===== config.mk =====
export PLATFORM = ihp-sg13g2
export DESIGN_NAME = vram_arbiter_flat
export DESIGN_NICKNAME = d
export VERILOG_FILES = /design/src/rtl/vram_arbiter_pkg.sv /design/src/rtl/vram_arbiter_if.sv /design/src/rtl/vram_addr_calc.sv /design/src/rtl/vram_arbiter.sv /design/src/flat_wrapper.sv
export SDC_FILE = /design/constraint.sdc
export NUM_CORES = 1
export LEC_CHECK = 0
export BUFFER_PORTS_ARGS = -buffer_cell sg13g2_buf_4
export CELL_PAD_IN_SITES_DETAIL_PLACEMENT = 1
export CELL_PAD_IN_SITES_GLOBAL_PLACEMENT = 1
export CORE_MARGIN = 20
export CORE_UTILIZATION = 35
export DETAILED_ROUTE_END_ITERATION = 10
export MAX_ROUTING_LAYER = Metal4
export PLACE_DENSITY_LB_ADDON = 0.05
export REMOVE_ABC_BUFFERS = 1
export SLEW_MARGIN = 10
export SYNTH_ARGS = -nofsm -noshare
export SYNTH_HDL_FRONTEND = slang
export SYNTH_SLANG_ARGS = --single-unit

===== constraint.sdc =====
create_clock -name pclk -period 2 [get_ports pclk]
set_input_delay 0.4 -clock pclk [delete_from_list [all_inputs] [get_ports pclk]]
set_output_delay 0.4 -clock pclk [all_outputs]
set_load 0.02 [all_outputs]

===== src/rtl/vram_arbiter_pkg.sv =====
// vram_arbiter_pkg: text-mode geometry, clear code and clear FSM states shared by the display path
package vram_arbiter_pkg;
   localparam int COLS = 80;
   localparam int ROWS = 30;
   localparam int CHAR_W = 8;
   localparam int CHAR_H = 16;
   localparam int ADDR_W = 12;
   localparam int CW_L = $clog2(CHAR_W);
   localparam int CH_L = $clog2(CHAR_H);
   localparam int CELLS = COLS * ROWS;
   localparam logic [7:0] BLANK_CHAR = 8'h20;
   typedef enum logic {IDLE, CLEAR} clr_state_t;
endpackage


===== src/rtl/vram_arbiter_if.sv =====
// vram_arbiter_if: timing, display, writer, clear and text RAM signals around the arbiter
interface vram_arbiter_if;
   import vram_arbiter_pkg::*;
   logic [9:0] h_addr, v_addr;
   logic valid;
   logic [7:0] disp_char;
   logic disp_strobe;
   logic wr_req;
   logic [ADDR_W-1:0] wr_addr;
   logic [7:0] wr_data;
   logic wr_ack;
   logic clr_req;
   logic clr_busy;
   logic [ADDR_W-1:0] ram_addr;
   logic ram_we;
   logic [7:0] ram_wdata;
   logic [7:0] ram_rdata;
   modport slave (input h_addr, v_addr, valid, wr_req, wr_addr, wr_data, clr_req, ram_rdata,
                  output disp_char, disp_strobe, wr_ack, clr_busy, ram_addr, ram_we, ram_wdata);
   modport master (output h_addr, v_addr, valid, wr_req, wr_addr, wr_data, clr_req, ram_rdata,
                   input disp_char, disp_strobe, wr_ack, clr_busy, ram_addr, ram_we, ram_wdata);
endinterface


===== src/rtl/vram_addr_calc.sv =====
// vram_addr_calc: pixel position to text cell address, row*80 done as (row<<6)+(row<<4)
module vram_addr_calc
   import vram_arbiter_pkg::*;
(
   input  logic [9:0]        h_addr,
   input  logic [9:0]        v_addr,
   output logic [ADDR_W-1:0] addr
);
   logic [ADDR_W-1:0] row, col;
   assign row = ADDR_W'(v_addr >> CH_L);
   assign col = ADDR_W'(h_addr >> CW_L);
   assign addr = (row << 6) + (row << 4) + col;
endmodule


===== src/rtl/vram_arbiter.sv =====
// vram_arbiter: shares the single-port text RAM between display fetch, screen clear and the editor writer
module vram_arbiter
   import vram_arbiter_pkg::*;
(
   input logic pclk,
   input logic reset,
   vram_arbiter_if.slave bus
);
   clr_state_t state;
   logic [ADDR_W-1:0] clr_addr, last_addr, disp_addr;
   logic slot, slot_d, clr_go, wr_go;
   vram_addr_calc u_calc (.h_addr(bus.h_addr), .v_addr(bus.v_addr), .addr(disp_addr));
   assign slot = bus.valid && bus.h_addr[CW_L-1:0] == '0;
   // reset gating keeps the RAM untouched while the pipeline is held
   assign clr_go = !reset && !slot && state == CLEAR;
   assign wr_go = !reset && !slot && state == IDLE && bus.wr_req;
   assign bus.ram_addr = slot ? disp_addr : clr_go ? clr_addr : wr_go ? bus.wr_addr : last_addr;
   assign bus.ram_we = clr_go || (wr_go && bus.wr_addr < ADDR_W'(CELLS));
   assign bus.ram_wdata = clr_go ? BLANK_CHAR : bus.wr_data;
   assign bus.wr_ack = wr_go;
   assign bus.clr_busy = state == CLEAR;
   always_ff @(posedge pclk or posedge reset)
      if (reset) begin
         state <= CLEAR;
         clr_addr <= '0;
         last_addr <= '0;
         slot_d <= 1'b0;
         bus.disp_char <= BLANK_CHAR;
         bus.disp_strobe <= 1'b0;
      end else begin
         last_addr <= bus.ram_addr;
         slot_d <= slot;
         bus.disp_strobe <= slot_d;
         if (slot_d) bus.disp_char <= bus.ram_rdata;
         if (state == IDLE && bus.clr_req) state <= CLEAR;
         else if (clr_go) begin
            clr_addr <= clr_addr == ADDR_W'(CELLS - 1) ? '0 : clr_addr + 1'b1;
            if (clr_addr == ADDR_W'(CELLS - 1)) state <= IDLE;
         end
      end
endmodule


===== src/flat_wrapper.sv =====
// flat-port wrapper written by rule: the top's interface ports become plain ports
module vram_arbiter_flat import vram_arbiter_pkg::*;
  (pclk, reset, bus_h_addr, bus_v_addr, bus_valid, bus_wr_req, bus_wr_addr, bus_wr_data, bus_clr_req, bus_ram_rdata, bus_disp_char, bus_disp_strobe, bus_wr_ack, bus_clr_busy, bus_ram_addr, bus_ram_we, bus_ram_wdata);
  vram_arbiter_if bus_i ();
  input logic pclk;
  input logic reset;
  input wire logic [$bits(bus_i.h_addr)-1:0] bus_h_addr;
  input wire logic [$bits(bus_i.v_addr)-1:0] bus_v_addr;
  input wire logic [$bits(bus_i.valid)-1:0] bus_valid;
  input wire logic [$bits(bus_i.wr_req)-1:0] bus_wr_req;
  input wire logic [$bits(bus_i.wr_addr)-1:0] bus_wr_addr;
  input wire logic [$bits(bus_i.wr_data)-1:0] bus_wr_data;
  input wire logic [$bits(bus_i.clr_req)-1:0] bus_clr_req;
  input wire logic [$bits(bus_i.ram_rdata)-1:0] bus_ram_rdata;
  output wire logic [$bits(bus_i.disp_char)-1:0] bus_disp_char;
  output wire logic [$bits(bus_i.disp_strobe)-1:0] bus_disp_strobe;
  output wire logic [$bits(bus_i.wr_ack)-1:0] bus_wr_ack;
  output wire logic [$bits(bus_i.clr_busy)-1:0] bus_clr_busy;
  output wire logic [$bits(bus_i.ram_addr)-1:0] bus_ram_addr;
  output wire logic [$bits(bus_i.ram_we)-1:0] bus_ram_we;
  output wire logic [$bits(bus_i.ram_wdata)-1:0] bus_ram_wdata;
  assign bus_i.h_addr = bus_h_addr;
  assign bus_i.v_addr = bus_v_addr;
  assign bus_i.valid = bus_valid;
  assign bus_i.wr_req = bus_wr_req;
  assign bus_i.wr_addr = bus_wr_addr;
  assign bus_i.wr_data = bus_wr_data;
  assign bus_i.clr_req = bus_clr_req;
  assign bus_i.ram_rdata = bus_ram_rdata;
  assign bus_disp_char = bus_i.disp_char;
  assign bus_disp_strobe = bus_i.disp_strobe;
  assign bus_wr_ack = bus_i.wr_ack;
  assign bus_clr_busy = bus_i.clr_busy;
  assign bus_ram_addr = bus_i.ram_addr;
  assign bus_ram_we = bus_i.ram_we;
  assign bus_ram_wdata = bus_i.ram_wdata;
  vram_arbiter u_core (.pclk(pclk), .reset(reset), .bus(bus_i));
endmodule

==> results.toml, run 1 <==
[power]
vdd_drop_max_v = 0.00450
pwr-share-seq_pct = 59.5
finalPower_w = 0.00209
p_clk_share_pct = 16.0
p_leak_nw = 310
netSwitchingPower_w = 0.000489
p_per_area_nw_per_um2 = 393
p_comb_share_pct = 24.6
cellInternalPower_w = 0.00160
p_sw_share_pct = 23.5

[grt]
gr-total-overflow = 0
antenna_found_initial = 0
grt_pass1_vias = 2272
grt_use_total_pct = 8.79
grt_max_degree = 9
grt_pass1_wl_um = 14900

[sta]
worst_clock_skew_ns = 0.00662
slew_headroom_pct = 86.2
slew_viol_final = 0
timing.final.ws_setup_ns = 0.0535
fin_crit_sh_pct = 97.3
min_period_ns = 1.95
finalSetupViolCount = 0
drv_fanout = 0
fmax_mhz = 514
worstMarginPinSlew_ns = 0.347
final-hold-violation-count = 0
rsz0062_at_grt = "yes"

[final_layout]
insertedDiodeCount = 0
fin_area_um2 = 5300
final_cells = 360
nFillCells = 716
regArea_um2 = 1710
nets = 410
area_delta_synth_final_pct = 38.4
drive_gt1_share_pct = 28.1
multi_input_area_um2 = 1940

[clock_tree]
root_buffer = "buf_4"
cts_sinks = 35
cts_made_buffers = 9
htreeDepth = 3
insertion_delay_ns = 0.22
cts_tree = "built"
clk_pin_slew_ns = 0.04
clock_path_buffers = 2
ctsHoldBuffers = 0

[route]
drc = 0
vias = 2046
wl_per_cell_um = 26.5
ant_nets = 0
dr_wl_metal3_um = 4120
dr_wl_metal4_um = 117
first_iter_violations = 107
drt_first_pass_iters = 4
wl_metal2_um = 5300
top_layer = "Metal4"
routed_wirelength_um = 9540
viasPerCell = 5.68

[logic_synthesis]
synthMuxAreaShare_pct = 3.79
synth_top_area_share_pct = 44.8
synth_compound_area_share_pct = 19.3
yosys_warnings = 1
synthXorXnorAreaFrac_pct = 7.58
yosys.cell_count.top_type = "dfrbpq_1"
synth_cell_type_count = 32
ys_seq_area_share_pct = 44.8
yosys.area.top_type = "dfrbpq_1"
synth_area_um2 = 3830
yosys.area_share.simple_pct = 19.4
synth-seq-cells = 35
synth_flop_cell = "dfrbpq_1"
synth_comb_area_leader = "simple AND/OR/NAND/NOR gates"
netlist_instances = 247
synth_common_cells = "dfrbpq_1, nand2_1, inv_1, a21oi_1"
syn_avg_cell_area_um2 = 15.5
yosys-top-cells-area = "dfrbpq_1, xnor2_1, a21oi_1"

[critical_path]
crit_type = "input pin to primary output"
crit_path_start_kind = "input pin"
r2r_cells = 8
cp-end-kind = "primary output"
critPathMaxFanout = 7
critical_path_required_ns = 1.60
cp_data_arrival_time_ns = 1.55

[floorplan]
rows = 26
start_util_pct = 37.4
pin_count = 85
n_tap_cell = 0
dieHeight_um = 145
die_area_um2 = 20900
die_w_um = 145
core_area_um2 = 10200

[outcome]
status = "finished clean"

[hold_path]
hold_path.class = "flip-flop to flip-flop"
min_delay_path_depth = 2

[place]
io_buffer_count = 80
dp_cells = 342
place_area_um2 = 5090
place_congestion = 0.734
place_ws_ns = 0.0493
post-dp-hpwl_um = 8000

[run]
drv_cap = 0
[sequential cells by signal, indices dropped and copies added, names as in the netlist]
register                count
u_core.bus.disp_strobe      1
u_core.slot_d               1
u_core.bus.disp_char        8
u_core.last_addr           12
u_core.bus.clr_busy         1
u_core.clr_addr            12
[layout by cell type (no fill, tap or decap), types with 2 or more instances in the layout]
| cell | Yosys | layout |
|---|---|---|
| buf_1 | 7 | 27 |
| buf_4 | 1 | 89 |
| nand2_1 | 22 | 22 |
| nand4_1 | 2 | 2 |
| nor3_1 | 2 | 2 |
| or2_1 | 4 | 4 |
| a21o_2 | 1 | 2 |
| xor2_1 | 4 | 4 |
| o21ai_1 | 18 | 18 |
| nand3_1 | 5 | 5 |
| inv_1 | 21 | 26 |
| buf_2 | 2 | 2 |
| dfrbpq_1 | 35 | 35 |
| a221oi_1 | 10 | 10 |
| nand2b_1 | 3 | 3 |
| a21oi_2 | 2 | 4 |
| and2_1 | 3 | 3 |
| and4_1 | 2 | 2 |
| nor4_1 | 2 | 2 |
| nor2b_1 | 15 | 14 |
| a21o_1 | 5 | 4 |
| a22oi_1 | 14 | 14 |
| mux2_1 | 8 | 8 |
| xnor2_1 | 16 | 16 |
| nor2_1 | 18 | 17 |
| a21oi_1 | 19 | 17 |
[logic make-up (layout without fill, tap and decap cells)]
group           count (synthesis)  after routing
compound gates                 69             69
xor+xnor                       20             20
buf+inv                        31            144
flops                          35             35
mux                             8              8
simple gates                   84             84
[routing by layer]
| layer | global-route usage, % | vias to the layer above |
|---|---|---|
| Metal1 | - | 1113 |
| Metal2 | 16.3 | 904 |
| Metal3 | 9.77 | 29 |
| Metal4 | 0 | 0 |
| Metal5 | - | - |
[repair_timing]
item	4_1_cts	5_1_grt
setup buffers	0	4
resized for setup	0	6
setup endpoints to repair	0	6
endpoints found under the hold margin	0	0
[worst max-delay path: stages]
cell and delay (ns):
buf_4 0.08, nor2_2 0.08, a21oi_2 0.07, or4_1 0.26, buf_1 0.10, a21oi_2 0.11
a21oi_2 0.05, xnor2_1 0.10, a22oi_1 0.14, buf_4 0.15
[metrics by stage]
step	utilization [%]	hold slack, ns	setup TNS [ns]
4_1_cts	51.3	0.310	0
5_1_grt	51.8	0.319	-0.0426
2_1_floorplan	-	0.269	-0.383
6_report	51.8	0.308	0
3_5_place_dp	49.7	0.297	0
3_3_place_gp	49.7	0.284	0
[worst paths after layout]
path | from | end | slack (ns)
setup reg to reg | u_core.bus.clr_busy | u_core.clr_addr[8] | 0.54
min in group asynchronous | reset | u_core.bus.disp_char[7] | 0.63
hold / removal | u_core.bus.disp_char[5] | u_core.bus.disp_char[5] | 0.31
hold reg to reg | u_core.bus.disp_char[5] | u_core.bus.disp_char[5] | 0.31
setup / recovery | bus_v_addr[5] | bus_ram_addr[9] | 0.05
max in group asynchronous | reset | u_core.bus.disp_char[3] | 0.90
[power by group through the flow]
stage | Sequential, W | Clock, W | Combinational (W)
after floorplan | 0.00124 | 0 | 0.000253
after global placement | 0.00124 | 0 | 0.000508
after detailed placement | 0.00125 | 0 | 0.000516
after CTS | 0.00124 | 0.000343 | 0.000518
after global routing | 0.00125 | 0.000368 | 0.000560
final | 0.00124 | 0.000333 | 0.000512
[layout make-up]
| type | count | area share (%) |
|---|---|---|
| Inverter | 21 | 2.16 |
| Clock inverter | 5 | 0.513 |
| Multi-Input combinational cell | 181 | 36.6 |
| Sequential cell | 35 | 32.3 |
| Timing Repair Buffer | 109 | 25.9 |
| Clock buffer | 9 | 2.46 |
(Power assumes the default switching activity.)
==> run 2, diff against run 1 <==
--- a/config.mk
+++ b/config.mk
@@ -10,6 +10,7 @@
 export CELL_PAD_IN_SITES_GLOBAL_PLACEMENT = 1
 export CORE_MARGIN = 20
 export CORE_UTILIZATION = 35
+export CTS_BUF_LIST = sg13g2_buf_8
 export DETAILED_ROUTE_END_ITERATION = 10
 export MAX_ROUTING_LAYER = Metal4
 export PLACE_DENSITY_LB_ADDON = 0.05
==> constraint.sdc (replaced) <==
create_clock -name pclk -period 2.05 [get_ports pclk]
set_input_delay 0.41 -clock pclk [delete_from_list [all_inputs] [get_ports pclk]]
set_output_delay 0.41 -clock pclk [all_outputs]
set_load 0.02 [all_outputs]
==> results.toml, run 2 (same netlist as run 1, synthesis figures left out) <==
[outcome]
status = "finished clean"

[hold_path]
min_delay_path_depth = 1
holdCritStartpoint = "u_core.clr_addr[2]"
hold-path-endpoint = "u_core.clr_addr[2]"
hold_path.class = "flip-flop to flip-flop"

[clock_tree]
cts_tree = "built"
root_buffer = "buf_8"
clock_path_buffers = 2
clk_pin_slew_ns = 0.03
htreeDepth = 3
insertion_delay_ns = 0.17
cts_made_buffers = 9
ctsHoldBuffers = 0
cts_sinks = 35

[critical_path]
cp-end-kind = "primary output"
crit_top_cell = "buf_1"
rr_endpoint = "u_core.clr_addr[8]"
regToRegStartpoint = "u_core.bus.clr_busy"
cp.buffers_inverters = 10
critical_path_required_ns = 1.64
r2r_cells = 8
crit_chain = "buf_4 -> xor2_1 -> buf_1 -> buf_1 -> buf_1 -> buf_1 -> buf_1 -> buf_1 -> buf_1 -> buf_1 -> xnor2_1 -> a22oi_1 -> buf_4"
critPathMaxFanout = 5
cp_slowest_stage_delay_ns = 0.15
crit_family = "buffers and inverters"
crit_type = "input pin to primary output"
cp_data_arrival_time_ns = 1.55
slowest_stage = "xor2_1"
crit_path_start_kind = "input pin"
regToRegSetupSlack_ns = 0.62

[final_layout]
regArea_um2 = 1710
insertedDiodeCount = 0
final_core_util_pct = 52.8
drive_gt1_share_pct = 27.5
multi_input_area_um2 = 1950
final_cells = 363
nFillCells = 701
largestRegisters = "u_core.clr_addr: 12 flops, u_core.last_addr: 12 flops, u_core.bus.disp_char: 8 flops"
mostFrequentLayoutCells = "buf_4, dfrbpq_1, buf_1, inv_1, nand2_1"
layout_commonest_cell = "buf_4"
area_delta_synth_final_pct = 41.1
nets = 413

[power]
p_leak_nw = 308
vdd_drop_max_v = 0.00552
p_per_area_nw_per_um2 = 413
finalPower_w = 0.00223

[place]
place_congestion = 0.732
post-dp-hpwl_um = 7970
io_buffer_count = 80
dp_cells = 339

[route]
routed_wirelength_um = 9640
ant_nets = 0
first_iter_violations = 91
wl_per_cell_um = 26.6
vias = 2045
dr_wl_metal4_um = 19
drc = 0
wl_metal2_um = 5490
drt_first_pass_iters = 4
dr_wl_metal3_um = 4130
top_layer = "Metal4"
viasPerCell = 5.63

[sta]
min_period_ns = 1.96
slew_viol_final = 0
fin_crit_sh_pct = 95.7
worstMarginPinSlew_ns = 0.349
fmax_mhz = 510
slew_headroom_pct = 86.1
rsz0062_at_grt = "yes"
finalSetupViolCount = 0
final-hold-violation-count = 0
drv_fanout = 0
worst_clock_skew_ns = 0.00327

[grt]
grt_use_total_pct = 8.74
antenna_found_initial = 0
gr-total-overflow = 0
grt_pass1_vias = 2235
grt_max_degree = 9
grt_pass1_wl_um = 14900

[floorplan]
core_area_um2 = 10200
pin_count = 85
die_w_um = 145
rows = 26
n_tap_cell = 0
die_area_um2 = 20900
start_util_pct = 37.4
dieHeight_um = 145

[run]
drv_cap = 0
-- run 2: changes by cell type in the layout (fill, tap and decap cells not counted), sizes merged --
cell	change
buf	+3
-- run 2: worst max path at each step --
stage,startpoint,to,cells past startpoint
5_1_grt,bus_h_addr[9],bus_ram_addr[6],13
4_1_cts,bus_v_addr[5],bus_ram_addr[9],9
6_report,bus_h_addr[9],bus_ram_addr[6],13
3_3_place_gp,bus_v_addr[5],bus_ram_addr[9],9
3_5_place_dp,bus_v_addr[5],bus_ram_addr[9],9
2_1_floorplan,reset,bus_ram_addr[4],4
-- run 2: metrics by stage --
stage	worst slack, ns	hold slack [ns]	cell area [µm²]	TNS (ns)
floorplan	-0.0161	0.269	3750	-0.0829
global placement	0.0755	0.286	5070	0
detailed placement	0.0443	0.285	5070	0
CTS	0.0418	0.293	5310	0
global route	-0.0333	0.307	5410	-0.0835
finish	0.0890	0.296	5410	0
-- run 2: cell type report --
| cell class | count | area share, % |
|---|---|---|
| clock buffers | 9 | 3.92 |
| clock inverters | 5 | 0.503 |
| inverters | 21 | 2.11 |
| multi-input cells | 181 | 36.0 |
| flip-flops and latches | 35 | 31.7 |
| repair buffers | 112 | 25.8 |
-- run 2: where the power goes --
part | internal (W) | switching [W]
Sequential | 0.00113 | 0.0000787
Combinational | 0.000267 | 0.000241
Clock | 0.000329 | 0.000189
-- run 2: timing repair --
item / 4_1_cts / 5_1_grt
setup buffers: 0 / 10
endpoints found under the hold margin: 0 / 0
endpoints found under the setup margin: 0 / 4
gates resized for setup: 0 / 6
-- run 2: worst reg2reg max path: stages, from the launching register on --
cell and delay [ns]:
dfrbpq_1 0.24, or2_1 0.16, a21oi_2 0.14, and4_1 0.26, nand4_1 0.13, buf_1 0.17
nor3_2 0.09, a21oi_1 0.05, o21ai_1 0.08
-- run 2: routing by layer --
metal / GRT usage [%] / up-vias
Metal1: - / 1122
Metal2: 16.5 / 917
Metal3: 9.49 / 6
Metal4: 0 / 0
Metal5: - / -
==> run 3, diff against run 2 <==
--- a/config.mk
+++ b/config.mk
@@ -12,6 +12,7 @@
 export CORE_UTILIZATION = 35
 export CTS_BUF_LIST = sg13g2_buf_8
 export DETAILED_ROUTE_END_ITERATION = 10
+export GPL_TIMING_DRIVEN = 0
 export MAX_ROUTING_LAYER = Metal4
 export PLACE_DENSITY_LB_ADDON = 0.05
 export REMOVE_ABC_BUFFERS = 1
==> results.toml, run 3 (same netlist as run 1, synthesis figures left out) <==
[sta]
min_period_ns = 1.97
slew_headroom_pct = 83.0
rsz0062_at_grt = "no"
worst_clock_skew_ns = 0.00110
fmax_mhz = 508
worstMarginPinSlew_ns = 0.427
fin_crit_sh_pct = 96.0
finalSetupViolCount = 0
final-hold-violation-count = 0
drv_fanout = 0
slew_viol_final = 0

[critical_path]
crit_type = "input pin to primary output"
critical_path_required_ns = 1.64
critPathMaxFanout = 8
cp_data_arrival_time_ns = 1.56
cp-end-kind = "primary output"
crit_path_start_kind = "input pin"

[grt]
grt.busiest_layer = "Metal2"
grt_pass1_wl_um = 15300
grtUsagemetal4_pct = 0
antenna_found_initial = 0
use_metal3_pct = 10.4
gr-total-overflow = 0
grt_use_total_pct = 9.11
grt_max_degree = 9
grt_pass1_vias = 2269
use_metal2_pct = 16.5

[run]
drv_cap = 0

[floorplan]
pin_count = 85
dieHeight_um = 145
n_tap_cell = 0
core_area_um2 = 10200
die_w_um = 145
rows = 26
start_util_pct = 37.4
die_area_um2 = 20900

[clock_tree]
htreeDepth = 3
cts_tree = "built"
root_buffer = "buf_8"
cts_sinks = 35
clk_pin_slew_ns = 0.03
cts_made_buffers = 9
clock_path_buffers = 2
insertion_delay_ns = 0.17
ctsHoldBuffers = 0

[route]
viasPerCell = 5.56
drt_first_pass_iters = 4
routed_wirelength_um = 9930
vias = 2061
drc = 0
ant_nets = 0
first_iter_violations = 108
wl_per_cell_um = 26.8

[hold_path]
hold_path.class = "flip-flop to flip-flop"

[final_layout]
largestRegisters = "u_core.clr_addr: 12 flops, u_core.last_addr: 12 flops, u_core.bus.disp_char: 8 flops"
nets = 421
layout_commonest_cell = "buf_4"
final_core_util_pct = 54.2
mostFrequentLayoutCells = "buf_4, dfrbpq_1, buf_1, inv_1, nand2_1"
area_delta_synth_final_pct = 44.7
drive_gt1_share_pct = 28.8
final_cells = 371
multi_input_area_um2 = 1950
nFillCells = 705
insertedDiodeCount = 0
regArea_um2 = 1710

[place]
io_buffer_count = 80
dp_cells = 336
place_congestion = 0.733
post-dp-hpwl_um = 7950

[power]
vdd_drop_max_v = 0.00814
p_leak_nw = 299
p_per_area_nw_per_um2 = 410

[outcome]
status = "finished clean"
==> run 3: cell count changes in the layout (fill, tap and decap cells not counted), sizes merged <==
cell	before	now
buf	121	129
==> run 3: final cells by class <==
| class | instances | area share [%] |
|---|---|---|
| Inverter | 21 | 2.06 |
| Clock buffer | 9 | 3.83 |
| Sequential cell | 35 | 30.9 |
| Timing Repair Buffer | 120 | 27.6 |
| Multi-Input combinational cell | 181 | 35.1 |
| Clock inverter | 5 | 0.491 |
==> run 3: final timing paths <==
kind	slack, ns	cells past startpoint	endpoint	start
max in group asynchronous	0.93	5	u_core.clr_addr[7]	reset
max	0.08	9	bus_ram_addr[10]	bus_v_addr[4]
min	0.30	2	u_core.bus.disp_char[5]	u_core.bus.disp_char[5]
min in group asynchronous	0.75	4	u_core.last_addr[2]	reset
min reg2reg	0.30	2	u_core.bus.disp_char[5]	u_core.bus.disp_char[5]
max reg2reg	0.36	14	u_core.last_addr[0]	u_core.bus.clr_busy
==> run 3: layer usage <==
layer	vias to the layer above	wire (µm)	share of wire [%]
Metal1	1138	-	-
Metal2	907	5530	56
Metal3	16	4370	44
Metal4	0	30	0.30
Metal5	-	0	0
==> run 3: timing repair <==
action,CTS,global route
gates resized for setup,9,12
setup buffers,8,14
pin swaps,1,6
setup endpoints to repair,11,9
hold endpoints to repair,0,0
==> run 3: per-stage QoR <==
stage | hold WS, ns | instance area [µm²] | setup TNS [ns] | setup WS, ns | power [W]
after floorplan | 0.269 | 3750 | -0.0829 | -0.0161 | 0.00145
after CTS | 0.298 | 5370 | 0 | 0.0153 | 0.00226
after global placement | 0.284 | 4910 | -9.18 | -0.655 | 0.00170
after detailed placement | 0.291 | 5050 | -0.987 | -0.164 | 0.00171
after global routing | 0.320 | 5550 | 0 | 0.0100 | 0.00238
final | 0.300 | 5550 | 0 | 0.0828 | 0.00227
==> run 3: where the power goes <==
group / switching, W / internal (W)
Clock: 0.000198 / 0.000329
Combinational: 0.000249 / 0.000291
Sequential: 0.0000779 / 0.00113
Total: 0.000524 / 0.00175
==> run 3: worst max-delay path: stages <==
cell and delay, ns:
buf_4 0.08, o21ai_1 0.12, a21oi_1 0.05, or4_1 0.27, a21o_1 0.15, a22oi_1 0.09
and4_1 0.19, a21oi_1 0.10, buf_4 0.10
